===== config.mk =====
export PLATFORM = ihp-sg13g2
export DESIGN_NAME = sys_ctrl_flat
export DESIGN_NICKNAME = d
export VERILOG_FILES = /design/src/rtl/sys_ctrl_if.sv /design/src/rtl/sys_ctrl.sv /design/src/flat_wrapper.sv
export SDC_FILE = /design/constraint.sdc
export NUM_CORES = 1
export LEC_CHECK = 0
export BUFFER_PORTS_ARGS = -buffer_cell sg13g2_buf_2
export CELL_PAD_IN_SITES_DETAIL_PLACEMENT = 0
export CELL_PAD_IN_SITES_GLOBAL_PLACEMENT = 1
export CORE_MARGIN = 20
export CORE_UTILIZATION = 43
export CTS_CLUSTER_SIZE = 7
export DETAILED_ROUTE_END_ITERATION = 7
export GPL_TIMING_DRIVEN = 1
export PLACE_DENSITY = 0.88
export SLEW_MARGIN = 15
export SYNTH_ARGS = -nofsm -noshare
export SYNTH_HDL_FRONTEND = slang
export SYNTH_SLANG_ARGS = --single-unit
export TNS_END_PERCENT = 1

===== constraint.sdc =====
create_clock -name CLK -period 1.5 [get_ports CLK]
set_input_delay 0.225 -clock CLK [delete_from_list [all_inputs] [get_ports CLK]]
set_output_delay 0.225 -clock CLK [all_outputs]
set_load 0.01 [all_outputs]

===== src/rtl/sys_ctrl_if.sv =====
// sys_ctrl_if: bundles the UART RX/TX, register-file and ALU signals of sys_ctrl.
// master is the controller side, slave is the surrounding peripherals.
interface sys_ctrl_if #(
  parameter int DATA_WIDTH    = 8,
  parameter int ADDR_WIDTH    = 4,
  parameter int ALU_OUT_WIDTH = 16
);
  logic [DATA_WIDTH-1:0]    RX_P_DATA;
  logic                     RX_D_VLD;
  logic                     WrEn;
  logic                     RdEn;
  logic [ADDR_WIDTH-1:0]    Address;
  logic [DATA_WIDTH-1:0]    WrData;
  logic [DATA_WIDTH-1:0]    RdData;
  logic                     ALU_EN;
  logic [3:0]               ALU_FUN;
  logic [ALU_OUT_WIDTH-1:0] ALU_OUT;
  logic                     ALU_VLD;
  logic                     CLK_EN;
  logic [DATA_WIDTH-1:0]    TX_P_DATA;
  logic                     TX_D_VLD;
  logic                     TX_BUSY;
  logic                     ERR;

  modport master (
    input  RX_P_DATA, RX_D_VLD, RdData, ALU_OUT, ALU_VLD, TX_BUSY,
    output WrEn, RdEn, Address, WrData, ALU_EN, ALU_FUN, CLK_EN,
           TX_P_DATA, TX_D_VLD, ERR
  );

  modport slave (
    output RX_P_DATA, RX_D_VLD, RdData, ALU_OUT, ALU_VLD, TX_BUSY,
    input  WrEn, RdEn, Address, WrData, ALU_EN, ALU_FUN, CLK_EN,
           TX_P_DATA, TX_D_VLD, ERR
  );
endinterface


===== src/rtl/sys_ctrl.sv =====
// sys_ctrl: turns UART command frames into register-file writes/reads and ALU runs, returning results over TX.
// Defining SYS_CTRL_TIMEOUT_EN adds an inter-byte timeout that abandons stalled frames.
module sys_ctrl #(
  parameter int DATA_WIDTH     = 8,
  parameter int ADDR_WIDTH     = 4,
  parameter int ALU_OUT_WIDTH  = 16,
  parameter int TIMEOUT_CYCLES = 4096
) (
  input  logic          CLK,
  input  logic          RST,
  sys_ctrl_if.master    bus
);

  localparam logic [DATA_WIDTH-1:0] CMD_WR     = DATA_WIDTH'(8'hAA);
  localparam logic [DATA_WIDTH-1:0] CMD_RD     = DATA_WIDTH'(8'hBB);
  localparam logic [DATA_WIDTH-1:0] CMD_ALU_OP = DATA_WIDTH'(8'hCC);
  localparam logic [DATA_WIDTH-1:0] CMD_ALU    = DATA_WIDTH'(8'hDD);

  typedef enum logic [3:0] {
    IDLE,
    WR_ADDR,
    WR_DATA,
    RD_ADDR,
    RD_CAP,
    OP_A,
    OP_B,
    ALU_FUN,
    ALU_WAIT,
    TX_SEND,
    TX_ACK
  } state_t;

  state_t                   state_q, state_d;
  logic                     wr_en_q, wr_en_d;
  logic                     rd_en_q, rd_en_d;
  logic [ADDR_WIDTH-1:0]    addr_q, addr_d;
  logic [DATA_WIDTH-1:0]    wr_data_q, wr_data_d;
  logic                     alu_en_q, alu_en_d;
  logic [3:0]               alu_fun_q, alu_fun_d;
  logic                     clk_en_q, clk_en_d;
  logic [DATA_WIDTH-1:0]    tx_data_q, tx_data_d;
  logic                     tx_vld_q, tx_vld_d;
  logic                     err_q, err_d;
  logic [ALU_OUT_WIDTH-1:0] tx_buf_q, tx_buf_d;
  logic                     tx_more_q, tx_more_d;
  logic                     seen_busy_q, seen_busy_d;

`ifdef SYS_CTRL_TIMEOUT_EN
  localparam int TIMER_W = $clog2(TIMEOUT_CYCLES + 1);
  localparam logic [TIMER_W-1:0] TIMER_LAST = TIMER_W'(TIMEOUT_CYCLES - 1);
  logic [TIMER_W-1:0] timer_q, timer_d;
`else
  logic unused_timeout_cfg;
  assign unused_timeout_cfg = ^TIMEOUT_CYCLES;
`endif

  always_comb begin
    state_d     = state_q;
    wr_en_d     = 1'b0;
    rd_en_d     = 1'b0;
    addr_d      = addr_q;
    wr_data_d   = wr_data_q;
    alu_en_d    = 1'b0;
    alu_fun_d   = alu_fun_q;
    clk_en_d    = clk_en_q;
    tx_data_d   = tx_data_q;
    tx_vld_d    = 1'b0;
    err_d       = 1'b0;
    tx_buf_d    = tx_buf_q;
    tx_more_d   = tx_more_q;
    seen_busy_d = seen_busy_q;

    case (state_q)
      IDLE: begin
        if (bus.RX_D_VLD) begin
          if (bus.RX_P_DATA == CMD_WR)          state_d = WR_ADDR;
          else if (bus.RX_P_DATA == CMD_RD)     state_d = RD_ADDR;
          else if (bus.RX_P_DATA == CMD_ALU_OP) state_d = OP_A;
          else if (bus.RX_P_DATA == CMD_ALU)    state_d = ALU_FUN;
          else                                  err_d   = 1'b1;
        end
      end
      WR_ADDR: begin
        if (bus.RX_D_VLD) begin
          addr_d  = bus.RX_P_DATA[ADDR_WIDTH-1:0];
          state_d = WR_DATA;
        end
      end
      WR_DATA: begin
        if (bus.RX_D_VLD) begin
          wr_data_d = bus.RX_P_DATA;
          wr_en_d   = 1'b1;
          state_d   = IDLE;
        end
      end
      RD_ADDR: begin
        if (bus.RX_D_VLD) begin
          addr_d  = bus.RX_P_DATA[ADDR_WIDTH-1:0];
          rd_en_d = 1'b1;
          state_d = RD_CAP;
        end
      end
      RD_CAP: begin
        if (bus.RX_D_VLD) err_d = 1'b1;
        // RdData is only valid once the RdEn cycle has passed; send it straight out if TX is free.
        if (!rd_en_q) begin
          tx_buf_d  = ALU_OUT_WIDTH'(bus.RdData);
          tx_more_d = 1'b0;
          if (!bus.TX_BUSY) begin
            tx_data_d   = bus.RdData;
            tx_vld_d    = 1'b1;
            seen_busy_d = 1'b0;
            state_d     = TX_ACK;
          end else begin
            state_d = TX_SEND;
          end
        end
      end
      OP_A: begin
        if (bus.RX_D_VLD) begin
          addr_d    = '0;
          wr_data_d = bus.RX_P_DATA;
          wr_en_d   = 1'b1;
          state_d   = OP_B;
        end
      end
      OP_B: begin
        if (bus.RX_D_VLD) begin
          addr_d    = ADDR_WIDTH'(1);
          wr_data_d = bus.RX_P_DATA;
          wr_en_d   = 1'b1;
          state_d   = ALU_FUN;
        end
      end
      ALU_FUN: begin
        if (bus.RX_D_VLD) begin
          alu_fun_d = bus.RX_P_DATA[3:0];
          alu_en_d  = 1'b1;
          clk_en_d  = 1'b1;
          state_d   = ALU_WAIT;
        end
      end
      ALU_WAIT: begin
        if (bus.RX_D_VLD) err_d = 1'b1;
        if (bus.ALU_VLD) begin
          tx_buf_d  = bus.ALU_OUT;
          tx_more_d = 1'b1;
          clk_en_d  = 1'b0;
          state_d   = TX_SEND;
        end
      end
      TX_SEND: begin
        if (bus.RX_D_VLD) err_d = 1'b1;
        if (!bus.TX_BUSY) begin
          tx_data_d   = tx_buf_q[DATA_WIDTH-1:0];
          tx_vld_d    = 1'b1;
          tx_buf_d    = tx_buf_q >> DATA_WIDTH;
          seen_busy_d = 1'b0;
          state_d     = TX_ACK;
        end
      end
      TX_ACK: begin
        if (bus.RX_D_VLD) err_d = 1'b1;
        // A byte counts as sent only after the transmitter has gone busy and then idle again.
        if (bus.TX_BUSY) begin
          seen_busy_d = 1'b1;
        end else if (seen_busy_q) begin
          seen_busy_d = 1'b0;
          if (tx_more_q) begin
            tx_more_d = 1'b0;
            state_d   = TX_SEND;
          end else begin
            state_d = IDLE;
          end
        end
      end
      default: state_d = IDLE;
    endcase

`ifdef SYS_CTRL_TIMEOUT_EN
    timer_d = '0;
    if (state_q inside {WR_ADDR, WR_DATA, RD_ADDR, OP_A, OP_B, ALU_FUN, ALU_WAIT}) begin
      if (bus.RX_D_VLD && state_q != ALU_WAIT) begin
        timer_d = '0;
      end else if (state_q == ALU_WAIT && bus.ALU_VLD) begin
        timer_d = '0;
      end else if (timer_q == TIMER_LAST) begin
        state_d  = IDLE;
        err_d    = 1'b1;
        clk_en_d = 1'b0;
      end else begin
        timer_d = timer_q + TIMER_W'(1);
      end
    end
`endif
  end

  always_ff @(posedge CLK or posedge RST) begin
    if (RST) begin
      state_q     <= IDLE;
      wr_en_q     <= 1'b0;
      rd_en_q     <= 1'b0;
      addr_q      <= '0;
      wr_data_q   <= '0;
      alu_en_q    <= 1'b0;
      alu_fun_q   <= '0;
      clk_en_q    <= 1'b0;
      tx_data_q   <= '0;
      tx_vld_q    <= 1'b0;
      err_q       <= 1'b0;
      tx_buf_q    <= '0;
      tx_more_q   <= 1'b0;
      seen_busy_q <= 1'b0;
`ifdef SYS_CTRL_TIMEOUT_EN
      timer_q     <= '0;
`endif
    end else begin
      state_q     <= state_d;
      wr_en_q     <= wr_en_d;
      rd_en_q     <= rd_en_d;
      addr_q      <= addr_d;
      wr_data_q   <= wr_data_d;
      alu_en_q    <= alu_en_d;
      alu_fun_q   <= alu_fun_d;
      clk_en_q    <= clk_en_d;
      tx_data_q   <= tx_data_d;
      tx_vld_q    <= tx_vld_d;
      err_q       <= err_d;
      tx_buf_q    <= tx_buf_d;
      tx_more_q   <= tx_more_d;
      seen_busy_q <= seen_busy_d;
`ifdef SYS_CTRL_TIMEOUT_EN
      timer_q     <= timer_d;
`endif
    end
  end

  assign bus.WrEn      = wr_en_q;
  assign bus.RdEn      = rd_en_q;
  assign bus.Address   = addr_q;
  assign bus.WrData    = wr_data_q;
  assign bus.ALU_EN    = alu_en_q;
  assign bus.ALU_FUN   = alu_fun_q;
  assign bus.CLK_EN    = clk_en_q;
  assign bus.TX_P_DATA = tx_data_q;
  assign bus.TX_D_VLD  = tx_vld_q;
  assign bus.ERR       = err_q;

endmodule


===== src/flat_wrapper.sv =====
// flat-port wrapper written by rule: the top's interface ports become plain ports
module sys_ctrl_flat 
#(
  parameter int DATA_WIDTH     = 8,
  parameter int ADDR_WIDTH     = 4,
  parameter int ALU_OUT_WIDTH  = 16,
  parameter int TIMEOUT_CYCLES = 4096
)
  (CLK, RST, bus_RX_P_DATA, bus_RX_D_VLD, bus_RdData, bus_ALU_OUT, bus_ALU_VLD, bus_TX_BUSY, bus_WrEn, bus_RdEn, bus_Address, bus_WrData, bus_ALU_EN, bus_ALU_FUN, bus_CLK_EN, bus_TX_P_DATA, bus_TX_D_VLD, bus_ERR);
  sys_ctrl_if #(.DATA_WIDTH(DATA_WIDTH), .ADDR_WIDTH(ADDR_WIDTH), .ALU_OUT_WIDTH(ALU_OUT_WIDTH)) bus_i ();
  input  logic CLK;
  input  logic RST;
  input wire logic [$bits(bus_i.RX_P_DATA)-1:0] bus_RX_P_DATA;
  input wire logic [$bits(bus_i.RX_D_VLD)-1:0] bus_RX_D_VLD;
  input wire logic [$bits(bus_i.RdData)-1:0] bus_RdData;
  input wire logic [$bits(bus_i.ALU_OUT)-1:0] bus_ALU_OUT;
  input wire logic [$bits(bus_i.ALU_VLD)-1:0] bus_ALU_VLD;
  input wire logic [$bits(bus_i.TX_BUSY)-1:0] bus_TX_BUSY;
  output wire logic [$bits(bus_i.WrEn)-1:0] bus_WrEn;
  output wire logic [$bits(bus_i.RdEn)-1:0] bus_RdEn;
  output wire logic [$bits(bus_i.Address)-1:0] bus_Address;
  output wire logic [$bits(bus_i.WrData)-1:0] bus_WrData;
  output wire logic [$bits(bus_i.ALU_EN)-1:0] bus_ALU_EN;
  output wire logic [$bits(bus_i.ALU_FUN)-1:0] bus_ALU_FUN;
  output wire logic [$bits(bus_i.CLK_EN)-1:0] bus_CLK_EN;
  output wire logic [$bits(bus_i.TX_P_DATA)-1:0] bus_TX_P_DATA;
  output wire logic [$bits(bus_i.TX_D_VLD)-1:0] bus_TX_D_VLD;
  output wire logic [$bits(bus_i.ERR)-1:0] bus_ERR;
  assign bus_i.RX_P_DATA = bus_RX_P_DATA;
  assign bus_i.RX_D_VLD = bus_RX_D_VLD;
  assign bus_i.RdData = bus_RdData;
  assign bus_i.ALU_OUT = bus_ALU_OUT;
  assign bus_i.ALU_VLD = bus_ALU_VLD;
  assign bus_i.TX_BUSY = bus_TX_BUSY;
  assign bus_WrEn = bus_i.WrEn;
  assign bus_RdEn = bus_i.RdEn;
  assign bus_Address = bus_i.Address;
  assign bus_WrData = bus_i.WrData;
  assign bus_ALU_EN = bus_i.ALU_EN;
  assign bus_ALU_FUN = bus_i.ALU_FUN;
  assign bus_CLK_EN = bus_i.CLK_EN;
  assign bus_TX_P_DATA = bus_i.TX_P_DATA;
  assign bus_TX_D_VLD = bus_i.TX_D_VLD;
  assign bus_ERR = bus_i.ERR;
  sys_ctrl #(.DATA_WIDTH(DATA_WIDTH), .ADDR_WIDTH(ADDR_WIDTH), .ALU_OUT_WIDTH(ALU_OUT_WIDTH), .TIMEOUT_CYCLES(TIMEOUT_CYCLES)) u_core (.CLK(CLK), .RST(RST), .bus(bus_i));
endmodule

After elaboration in Yosys (flattened, before gate mapping)
Index checks and enable logic that the tools add are counted.
W data, S select, Z words.
{"block": "word_totals", "reg_bits": 52, "inputBits": 37, "elab_cells": 117, "output_inout_bits": 30}
{"block": "op_classes", "n_mux": 55, "n_eq_ne": 29, "n_reduce_logical": 19}
{"op": "$mux W4", "count": 19}
{"op": "$mux W16", "count": 3}
{"op": "$pmux W16 S3", "count": 1}
{"op": "$pmux W4 S11", "count": 1}
{"op": "$eq A8 B8 Y1 const B", "count": 4}
{"op": "$mux W8", "count": 3}
{"op": "$ne A2 B2 Y1 const B", "count": 12}
{"op": "$mux W1", "count": 20}
{"op": "$eq A4 B3 Y1 const B", "count": 4}
{"op": "$pmux W8 S2", "count": 1}
{"op": "$reduce_and A13 Y1", "count": 1}
{"op": "$eq A4 B4 Y1 const B", "count": 3}
{"op": "$pmux W4 S3", "count": 1}
{"op": "$reduce_and A4 Y1", "count": 3}
{"op": "$reduce_bool A3 Y1", "count": 4}
{"op": "$eq A4 B2 Y1 const B", "count": 2}
{"op": "$pmux W1 S2", "count": 3}
{"op": "$pmux W1 S3", "count": 2}
{"op": "$reduce_and A2 Y1", "count": 3}
{"op": "$ne A5 B1 Y1 const B", "count": 1}
{"op": "$reduce_and A5 Y1", "count": 1}
{"op": "$eq A4 B1 Y1 const B", "count": 1}
{"op": "$logic_not A4 Y1", "count": 1}
{"op": "$ne A2 B1 Y1 const B", "count": 2}
{"op": "6 further kinds", "count": 7}

Logic depth before layout (Yosys ltp)
Gate-level depths: netlist (run 1).
{"block": "logic_depth", "word_depth": 7, "depth_mapped": 7, "depth_no_buf": 5}

Least setup slack after synthesis (run 1)
No wires, ideal clock.
{"block": "synth_timing", "kind": "flip-flop to flip-flop", "startpoint": "register u_core.state_q[2]", "endpoint": "register u_core.tx_buf_q[0]", "setup_time_ns": 0.122, "arrival_ns": 1.148, "t_required_ns": 1.378, "stages_incl_launch_ff": 8, "path_slack_ns": 0.230, "cell_sequence": "dfrbpq_1 > nand2b_2 > buf_8 > o21ai_1 > and2_1 > nor3_2 > buf_8 > mux2_1"}
{"block": "synth_via", "elab_chain_cells": 3}
{"element": "from (decl)", "line": "sys_ctrl.sv:33", "rtl": "state_t state_q, state_d;"}
{"element": "from (signal assigned)", "line": "sys_ctrl.sv:218", "rtl": "state_q <= state_d;"}
{"element": "$eq A4 B3 Y1 or $eq A4 B4 Y1 (tied branches)", "line": "sys_ctrl.sv:73", "rtl": "case (state_q)"}
{"element": "$ne A2 B2 Y1 (no source line) or $reduce_bool A3 Y1 (tied branches)"}
{"element": "$reduce_and A4 Y1 (no source line)"}
{"element": "to (signal assigned)", "line": "sys_ctrl.sv:229", "rtl": "tx_buf_q <= tx_buf_d;"}
{"element": "to (decl)", "line": "sys_ctrl.sv:44", "rtl": "logic [ALU_OUT_WIDTH-1:0] tx_buf_q, tx_buf_d;"}
Parallel ways exist; a longest one is shown, timed or not.
A chain may end at the register's enable or synchronous reset.

Final worst setup path (run 1)
{"block": "layout_timing", "startpoint": "register u_core.state_q[3]", "endpoint": "register u_core.state_q[1]"}
{"block": "layout_via", "elab_chain_cells": 3}
{"element": "$logic_not A4 Y1, or another cell as far along", "line": "sys_ctrl.sv:73"}
{"element": "$ne A5 B1 Y1 (no source line), or another cell as far along"}
{"element": "$reduce_and A13 Y1 (no source line)"}
Parallel ways exist; a longest one is shown, timed or not.

==> impl_results.md, run 1 <==
* Status: finished clean
* CP Capture Point: u_core.state_q[1]$_DFFE_PP0P_
* Seq pwr share at 0.539
* Worst Setup SP: u_core.state_q[3]$_DFFE_PP0P_
* Cell mode on critical path: buf_1
* P&R area growth vs syn at 18.59%
* Worst slew pin tran at about 0.47 ns
* Gate power share at 0.362
* Pwr dens at about 900 mW/mm^2
* Critical path depth at 7
* Fin Clk Skew at 0.004616 ns
* Layout fillers at 630
* Final max-slew violation count at 0
* Global-route wire length before repair at 15.79 mm
* Syn nets at roughly 310
* Root buffer cell: buf_4
* Initial antenna violation count at 0
* YS warnings at 1
* Total number of vias at approximately 2200
* Clock Sinks at 52
* Reg-to-Reg End: u_core.state_q[1]$_DFFE_PP0P_
* All-Layer GR Usage at 0.06553
* Clock latency at the later pin of the worst-skew pair at between 0.2 and 0.25 ns
* Port Buf Inserts at 66
* Final Net Count at 418
* Dpl hpwl at between 8 and 9 mm
* Register area share after synthesis at 0.5200
* Setup_tns at 0 ns
* # hold bufs at CTS at 0
* R2R setup slack at around 0.14 ns
* Gpl congestion at 0.5233
* Layout Cell Area excl Fill at slightly below 0.006 sq mm
* Per-cell routed wire length at around 26 um
* Area of the die at 0.02153 sq mm
* Via-to-Cell Ratio at about 6
* Clock group share of total power at 0.099
* Htree depth at 3
* Leakage power total at 343.6 nW
* Total grt overflow at 0
* Routed wire length at approximately 10 mm
* Largest net degree at the start of global routing at 9
* Proportion of layout cells with a drive suffix above 1 at 0.2219
* Rows at 27
* Syn avg cell area at about 18 sq um
* # DRC at 0
* Unique masters post-synth at 27
* Final period util at 0.9058
* Internal power at 3.803 mW
* Post-CTS setup buffers at 0
* Clock transition at the registers of the reported paths at 0.05 ns
* CP bufs+invs at 2
* Max clock buf depth at 2
* Type of origin of the critical path: register
* R2r startpoint: u_core.state_q[3]$_DFFE_PP0P_
* Dpl cell area at about 0.0057 sq mm
* Core Region at approximately 0.011 sq mm
* First-pass DRT Iterations at 4
* Io pins at between 60 and 70
* CTS tree: done
* Worst VDD drop at 11.69 mV
* RSZ-0062 raised after global routing: false
* Synth Instances at about 280
* ANT nets after route at 0
* CP Max Fanout at 6
* Fmax at approximately 740 MHz
* Critical Path RT at 1.62 ns
* CP Data Arrival Time at around 1.5 ns
* Die Wd at around 150 um
* Hold Crit Class: input port to register
* Synth Cell Area at 0.004899 sq mm
* DR iter-0 viols at 120
* Max_cap viols at 0
* Vias in the first global route at 2414
* Slowest-stage cell, CP: dfrbpq_1
* Switch Pwr at approximately 1.4 mW
* Critical path class: register to register
* Num tapcells at 0
* Worst reg-to-reg path cell count at 7
* Max-fanout violation count at 0
* Period minus WS final at about 1.4 ns
* Endpoint type of the worst setup path: register
* Yosys reg bits at 52
* Antenna diode count at 0
* Final hold viol count at 0
* Die Ht at 146.7 um
* Sw Ratio at 0.2746
* Slowest cell delay on critical path at between 0.2 and 0.3 ns
* Cts repair resizes at 0
* Final setup fails at 0
* Slew headroom at 0.8118
* CP top delay family: compound AO/OA/AOI/OAI gates
* Total CTS buffers at 9
* Initial core utilization at 0.4505
* Worst-path cell chain: buf_1 > nand3b_1 > o21ai_1 > a221oi_1 > buf_1 > nand3_1 > mux2_1
-- power groups by stage --
stage                     Combinational, mW  Clock, mW  Sequential [mW]
final                                  1.90      0.521             2.83
after global routing                   2.09      0.595             2.87
after CTS                              1.92      0.546             2.83
after detailed placement               1.91          0             2.86
after global placement                 1.87          0             2.84
after floorplan                        1.29          0             2.86
-- Yosys cell counts --
master    instances  area, sq um
a21o_1            1        12.70
a21oi_1          29        263.1
a221oi_1          1        14.52
a22oi_1           5        54.24
and2_1            3        27.22
and4_1            1        14.52
buf_1             9        65.32
buf_8             4        94.35
dfrbpq_1         52         2547
inv_1            21        114.3
mux2_1           37        671.3
nand2_1          16        116.1
nand2b_1          6        54.43
nand2b_2          1        14.52
nand3_1           7        63.50
nand3b_1          2        25.40
nand4_1           2        21.77
nor2_1           31        225.0
nor2b_1           8        72.58
nor3_1            5        45.36
nor3_2            2        32.66
nor4_1            2        21.77
nor4_2            2        43.55
o21ai_1          26        235.9
or2_1             2        18.14
or4_1             1        14.52
xnor2_1           1        14.52
-- how the worst min path moves through the flow --
stage / from / end / slack (ns) / cells after the start
2_1_floorplan: u_core.tx_buf_q[10]$_DFFE_PP0P_ / u_core.tx_buf_q[10]$_DFFE_PP0P_ / 0.28 / 2
3_3_place_gp: u_core.bus.Address[3]$_DFFE_PP0P_ / u_core.bus.Address[3]$_DFFE_PP0P_ / 0.28 / 2
3_5_place_dp: u_core.bus.Address[2]$_DFFE_PP0P_ / u_core.bus.Address[2]$_DFFE_PP0P_ / 0.29 / 2
4_1_cts: bus_ALU_OUT[13] / u_core.tx_buf_q[13]$_DFFE_PP0P_ / 0.14 / 3
5_1_grt: bus_ALU_OUT[12] / u_core.tx_buf_q[12]$_DFFE_PP0P_ / 0.13 / 3
6_report: bus_ALU_OUT[10] / u_core.tx_buf_q[10]$_DFFE_PP0P_ / 0.15 / 3
-- kinds of logic after synthesis --
kind of cell	after synthesis	synth area share
multiplexers	37	0.1370
buffers and inverters	34	0.05593
AND/OR/NAND/NOR	91	0.1656
flip-flops	52	0.5200
XOR/XNOR	1	0.002963
AO/OA/AOI/OAI	62	0.1185
-- placed cells by master (no fill, tap or decap) --
| master | Yosys | final |
|---|---|---|
| buf_2 | 0 | 69 |
| dfrbpq_1 | 52 | 52 |
| mux2_1 | 37 | 37 |
| buf_1 | 9 | 35 |
| nor2_1 | 31 | 31 |
| a21oi_1 | 29 | 29 |
| o21ai_1 | 26 | 26 |
| inv_1 | 21 | 25 |
| nand2_1 | 16 | 16 |
| buf_4 | 0 | 10 |
| nor2b_1 | 8 | 8 |
| nand3_1 | 7 | 7 |
| nand2b_1 | 6 | 6 |
| nor3_1 | 5 | 5 |
| a22oi_1 | 5 | 5 |
| and2_1 | 3 | 3 |
| nor4_2 | 2 | 2 |
| nor3_2 | 2 | 2 |
| or2_1 | 2 | 2 |
| nand3b_1 | 2 | 2 |
| nand4_1 | 2 | 2 |
| nor4_1 | 2 | 2 |
| nand2b_2 | 1 | 1 |
| a221oi_1 | 1 | 1 |
| a21o_1 | 1 | 1 |
| xnor2_1 | 1 | 1 |
| and4_1 | 1 | 1 |
| or4_1 | 1 | 1 |
| buf_8 | 4 | 1 |
-- stage by stage --
| step | utilization | worst slack (ns) | instances | hold WS (ns) | total power, mW |
|---|---|---|---|---|---|
| floorplan | - | 0.1570 | 277 | 0.2792 | 4.153 |
| global placement | 0.5202 | 0.2210 | 370 | 0.2819 | 4.709 |
| detailed placement | 0.5202 | 0.1770 | 370 | 0.2888 | 4.761 |
| CTS | 0.5342 | 0.1558 | 383 | 0.1352 | 5.291 |
| global route | 0.5342 | 0.006381 | 383 | 0.1253 | 5.551 |
| finish | 0.5342 | 0.1413 | 383 | 0.1465 | 5.243 |
-- registers in the layout, summed over array words and instances, names as in the netlist, 4 cells and up --
signal and count:
u_core.tx_buf_q 16, u_core.bus.TX_P_DATA 8, u_core.bus.WrData 8, u_core.bus.ALU_FUN 4, u_core.bus.Address 4, u_core.state_q 4
-- layout make-up --
| class | count | area, sq um | share of cell area |
|---|---|---|---|
| clock inverter | 4 | 21.77 | 0.003748 |
| timing repair buffer | 106 | 918.1 | 0.1580 |
| inverter | 21 | 114.3 | 0.01968 |
| multi-input combinational | 191 | 2077 | 0.3576 |
| clock buffer | 9 | 130.6 | 0.02249 |
| sequential | 52 | 2547 | 0.4385 |
-- metal layers --
metal	part of all wire	vias to the layer above	global-route usage	wire length (um)
Metal1	-	1209	-	-
Metal2	0.55	992	0.1713	5504
Metal3	0.43	40	0.09971	4295
Metal4	0.016	0	0	158
Metal5	0	-	0	0
-- worst reg2reg max path, stage delays in order, from the launching register on --
cell      delay (ns)
dfrbpq_1        0.25
buf_1           0.15
nand3b_1        0.10
o21ai_1         0.07
a221oi_1        0.25
buf_1           0.15
nand3_1         0.11
mux2_1          0.16
No activity file was read; power rests on OpenSTA's default activity.
==> run 2, diff against run 1 <==
--- a/config.mk
+++ b/config.mk
@@ -14,6 +14,7 @@
 export DETAILED_ROUTE_END_ITERATION = 7
 export GPL_TIMING_DRIVEN = 1
 export PLACE_DENSITY = 0.88
+export RECOVER_POWER = 25
 export SLEW_MARGIN = 15
 export SYNTH_ARGS = -nofsm -noshare
 export SYNTH_HDL_FRONTEND = slang
==> run 2 against run 1 <==
  * First-iteration DRC count rose by 2.5%
  * Worst hold slack about the same
  * Sequential power about the same
  * Non-clock buffer count is the same
  * Via count is 0.40% higher
  * Global-route usage did not move
  * Clock power about the same
  * Wire length down 0.21%
  * Final area is 0.19% lower
  * Utilization decreased by 0.10 points
==> impl_results.md, run 2 (synthesis results as in run 1) <==
* Status: finished clean
* CP top delay family: compound AO/OA/AOI/OAI gates
* Clock transition at the registers of the reported paths at about 0.050 ns
* Slowest cell delay on critical path at approximately 0.25 ns
* DR iter-0 viols at between 100 and 150
* First-pass DRT Iterations at 4
* Seq pwr share at 0.539
* Endpoint type of the worst setup path: register
* Max clock buf depth at 2
* Routed wire length at approximately 9.9 mm
* CP bufs+invs at 2
* Hold slack at 0.1462 ns
* Metal4 WL at between 150 and 200 um
* # hold bufs at CTS at 0
* Layout Cell Area excl Fill at about 0.0058 sq mm
* Initial antenna violation count at 0
* Setup ws final at 0.1361 ns
* Worst slack, placed at between 0.15 and 0.2 ns
* Largest net degree at the start of global routing at 9
* Hold Crit Class: input port to register
* Slew headroom at 0.8115
* All-Layer GR Usage at 0.06553
* CP Max Fanout at 6
* Internal power at between 3 and 4 mW
* Metal3 WL at between 4 and 5 mm
* Clock latency at the later pin of the worst-skew pair at 0.23 ns
* Slowest-stage cell, CP: dfrbpq_1
* Leakage power total at 343.6 nW
* Cts repair resizes at 0
* Die Wd at around 150 um
* Total grt overflow at 0
* # DRC at 0
* Htree depth at 3
* Clock Sinks at 52
* Type of origin of the critical path: register
* Final Net Count at between 400 and 500
* ANT nets after route at 0
* CTS tree: done
* Io pins at between 60 and 70
* Final hold viol count at 0
* Register bank with the most flops: u_core.tx_buf_q
* Period minus WS final at about 1.4 ns
* Max reg flops at 16
* Proportion of layout cells with a drive suffix above 1 at 0.2141
* Final max-slew violation count at 0
* Area of the die at 0.02153 sq mm
* Port Buf Inserts at 66
* Switch Pwr at 1.441 mW
* Antenna diode count at 0
* Rows at 27
* RSZ-0062 raised after global routing: false
* Core Region at approximately 0.011 sq mm
* Critical Path RT at ~1.6 ns
* Total CTS buffers at 9
* Worst slew pin tran at about 0.47 ns
* Commonest non-fill, non-tap cell in the layout: buf_2
* Final period util at 0.9093
* Sw Ratio at 0.2749
* Num tapcells at 0
* Wl on Metal2 at 5.415 mm
* P&R area growth vs syn at 18.37%
* Die Ht at between 100 and 150 um
* Setup_tns at 0 ns
* Total number of vias at 2250
* Pwr dens at roughly 900 mW/mm^2
* Max_cap viols at 0
* Critical path class: register to register
* Final setup fails at 0
* Max-fanout violation count at 0
* Gpl congestion at around 0.52
* Worst VDD drop at 11.68 mV
* Fin Clk Skew at 0.005888 ns
* Most frequent cells in the layout: 67 x buf_2, 52 x dfrbpq_1, 38 x buf_1
* Via-to-Cell Ratio at between 5 and 6
* Clock group share of total power at 0.100
* Power consumption at between 5 and 6 mW
* Fmax at approximately 730 MHz
* Dpl hpwl at just over 8 mm
* CP Data Arrival Time at 1.48 ns
* Global-route wire length before repair at roughly 16 mm
* Vias in the first global route at 2414
* Initial core utilization at 0.4505
* Cell mode on critical path: buf_1
* Per-cell routed wire length at approximately 26 um
* Post-CTS setup buffers at 0
* Dpl cell area at 0.005657 sq mm
* Gate power share at 0.361
* Root buffer cell: buf_4
* Worst-path cell chain: buf_1 > nand3b_1 > o21ai_1 > a221oi_1 > buf_1 > nand3_1 > mux2_1
-- run 2: per-layer routing --
metal   GRT usage  part of all wire
Metal2     0.1713              0.54
Metal3    0.09971              0.44
Metal5          0                 0
Metal4          0             0.019
-- run 2: final timing paths --
path	startpoint	endpoint	slack [ns]	cells after the start
min in group asynchronous	RST	u_core.bus.TX_P_DATA[6]$_DFFE_PP0P_	0.28	2
min reg2reg	u_core.bus.Address[2]$_DFFE_PP0P_	u_core.bus.Address[2]$_DFFE_PP0P_	0.30	2
max in group asynchronous	RST	u_core.seen_busy_q$_DFFE_PP0P_	0.71	4
min	bus_ALU_OUT[10]	u_core.tx_buf_q[10]$_DFFE_PP0P_	0.15	3
max	u_core.state_q[3]$_DFFE_PP0P_	u_core.state_q[1]$_DFFE_PP0P_	0.14	7
max reg2reg	u_core.state_q[3]$_DFFE_PP0P_	u_core.state_q[1]$_DFFE_PP0P_	0.14	7
-- run 2: power by group through the flow --
stage / registers [mW] / clock network [mW] / logic (mW)
floorplan: 2.86 / 0 / 1.29
global placement: 2.84 / 0 / 1.87
detailed placement: 2.86 / 0 / 1.91
CTS: 2.83 / 0.546 / 1.92
global route: 2.87 / 0.595 / 2.09
finish: 2.83 / 0.523 / 1.89
-- run 2: cell type report --
| class | instances | area (sq um) |
|---|---|---|
| clock buffers | 9 | 130.6 |
| clock inverters | 4 | 21.77 |
| fillers | 632 | 5077 |
| inverters | 21 | 114.3 |
| multi-input cells | 191 | 2077 |
| flip-flops and latches | 52 | 2547 |
| repair buffers | 106 | 907.2 |
-- run 2: tightest hold or removal path: stages --
cell and delay (ns):
buf_2 0.06, nand2_1 0.03, o21ai_1 0.04
-- run 2: stage by stage --
stage	cells	util
detailed placement	370	0.5202
finish	383	0.5332
CTS	383	0.5342
global placement	370	0.5202
global route	383	0.5332
floorplan	277	-
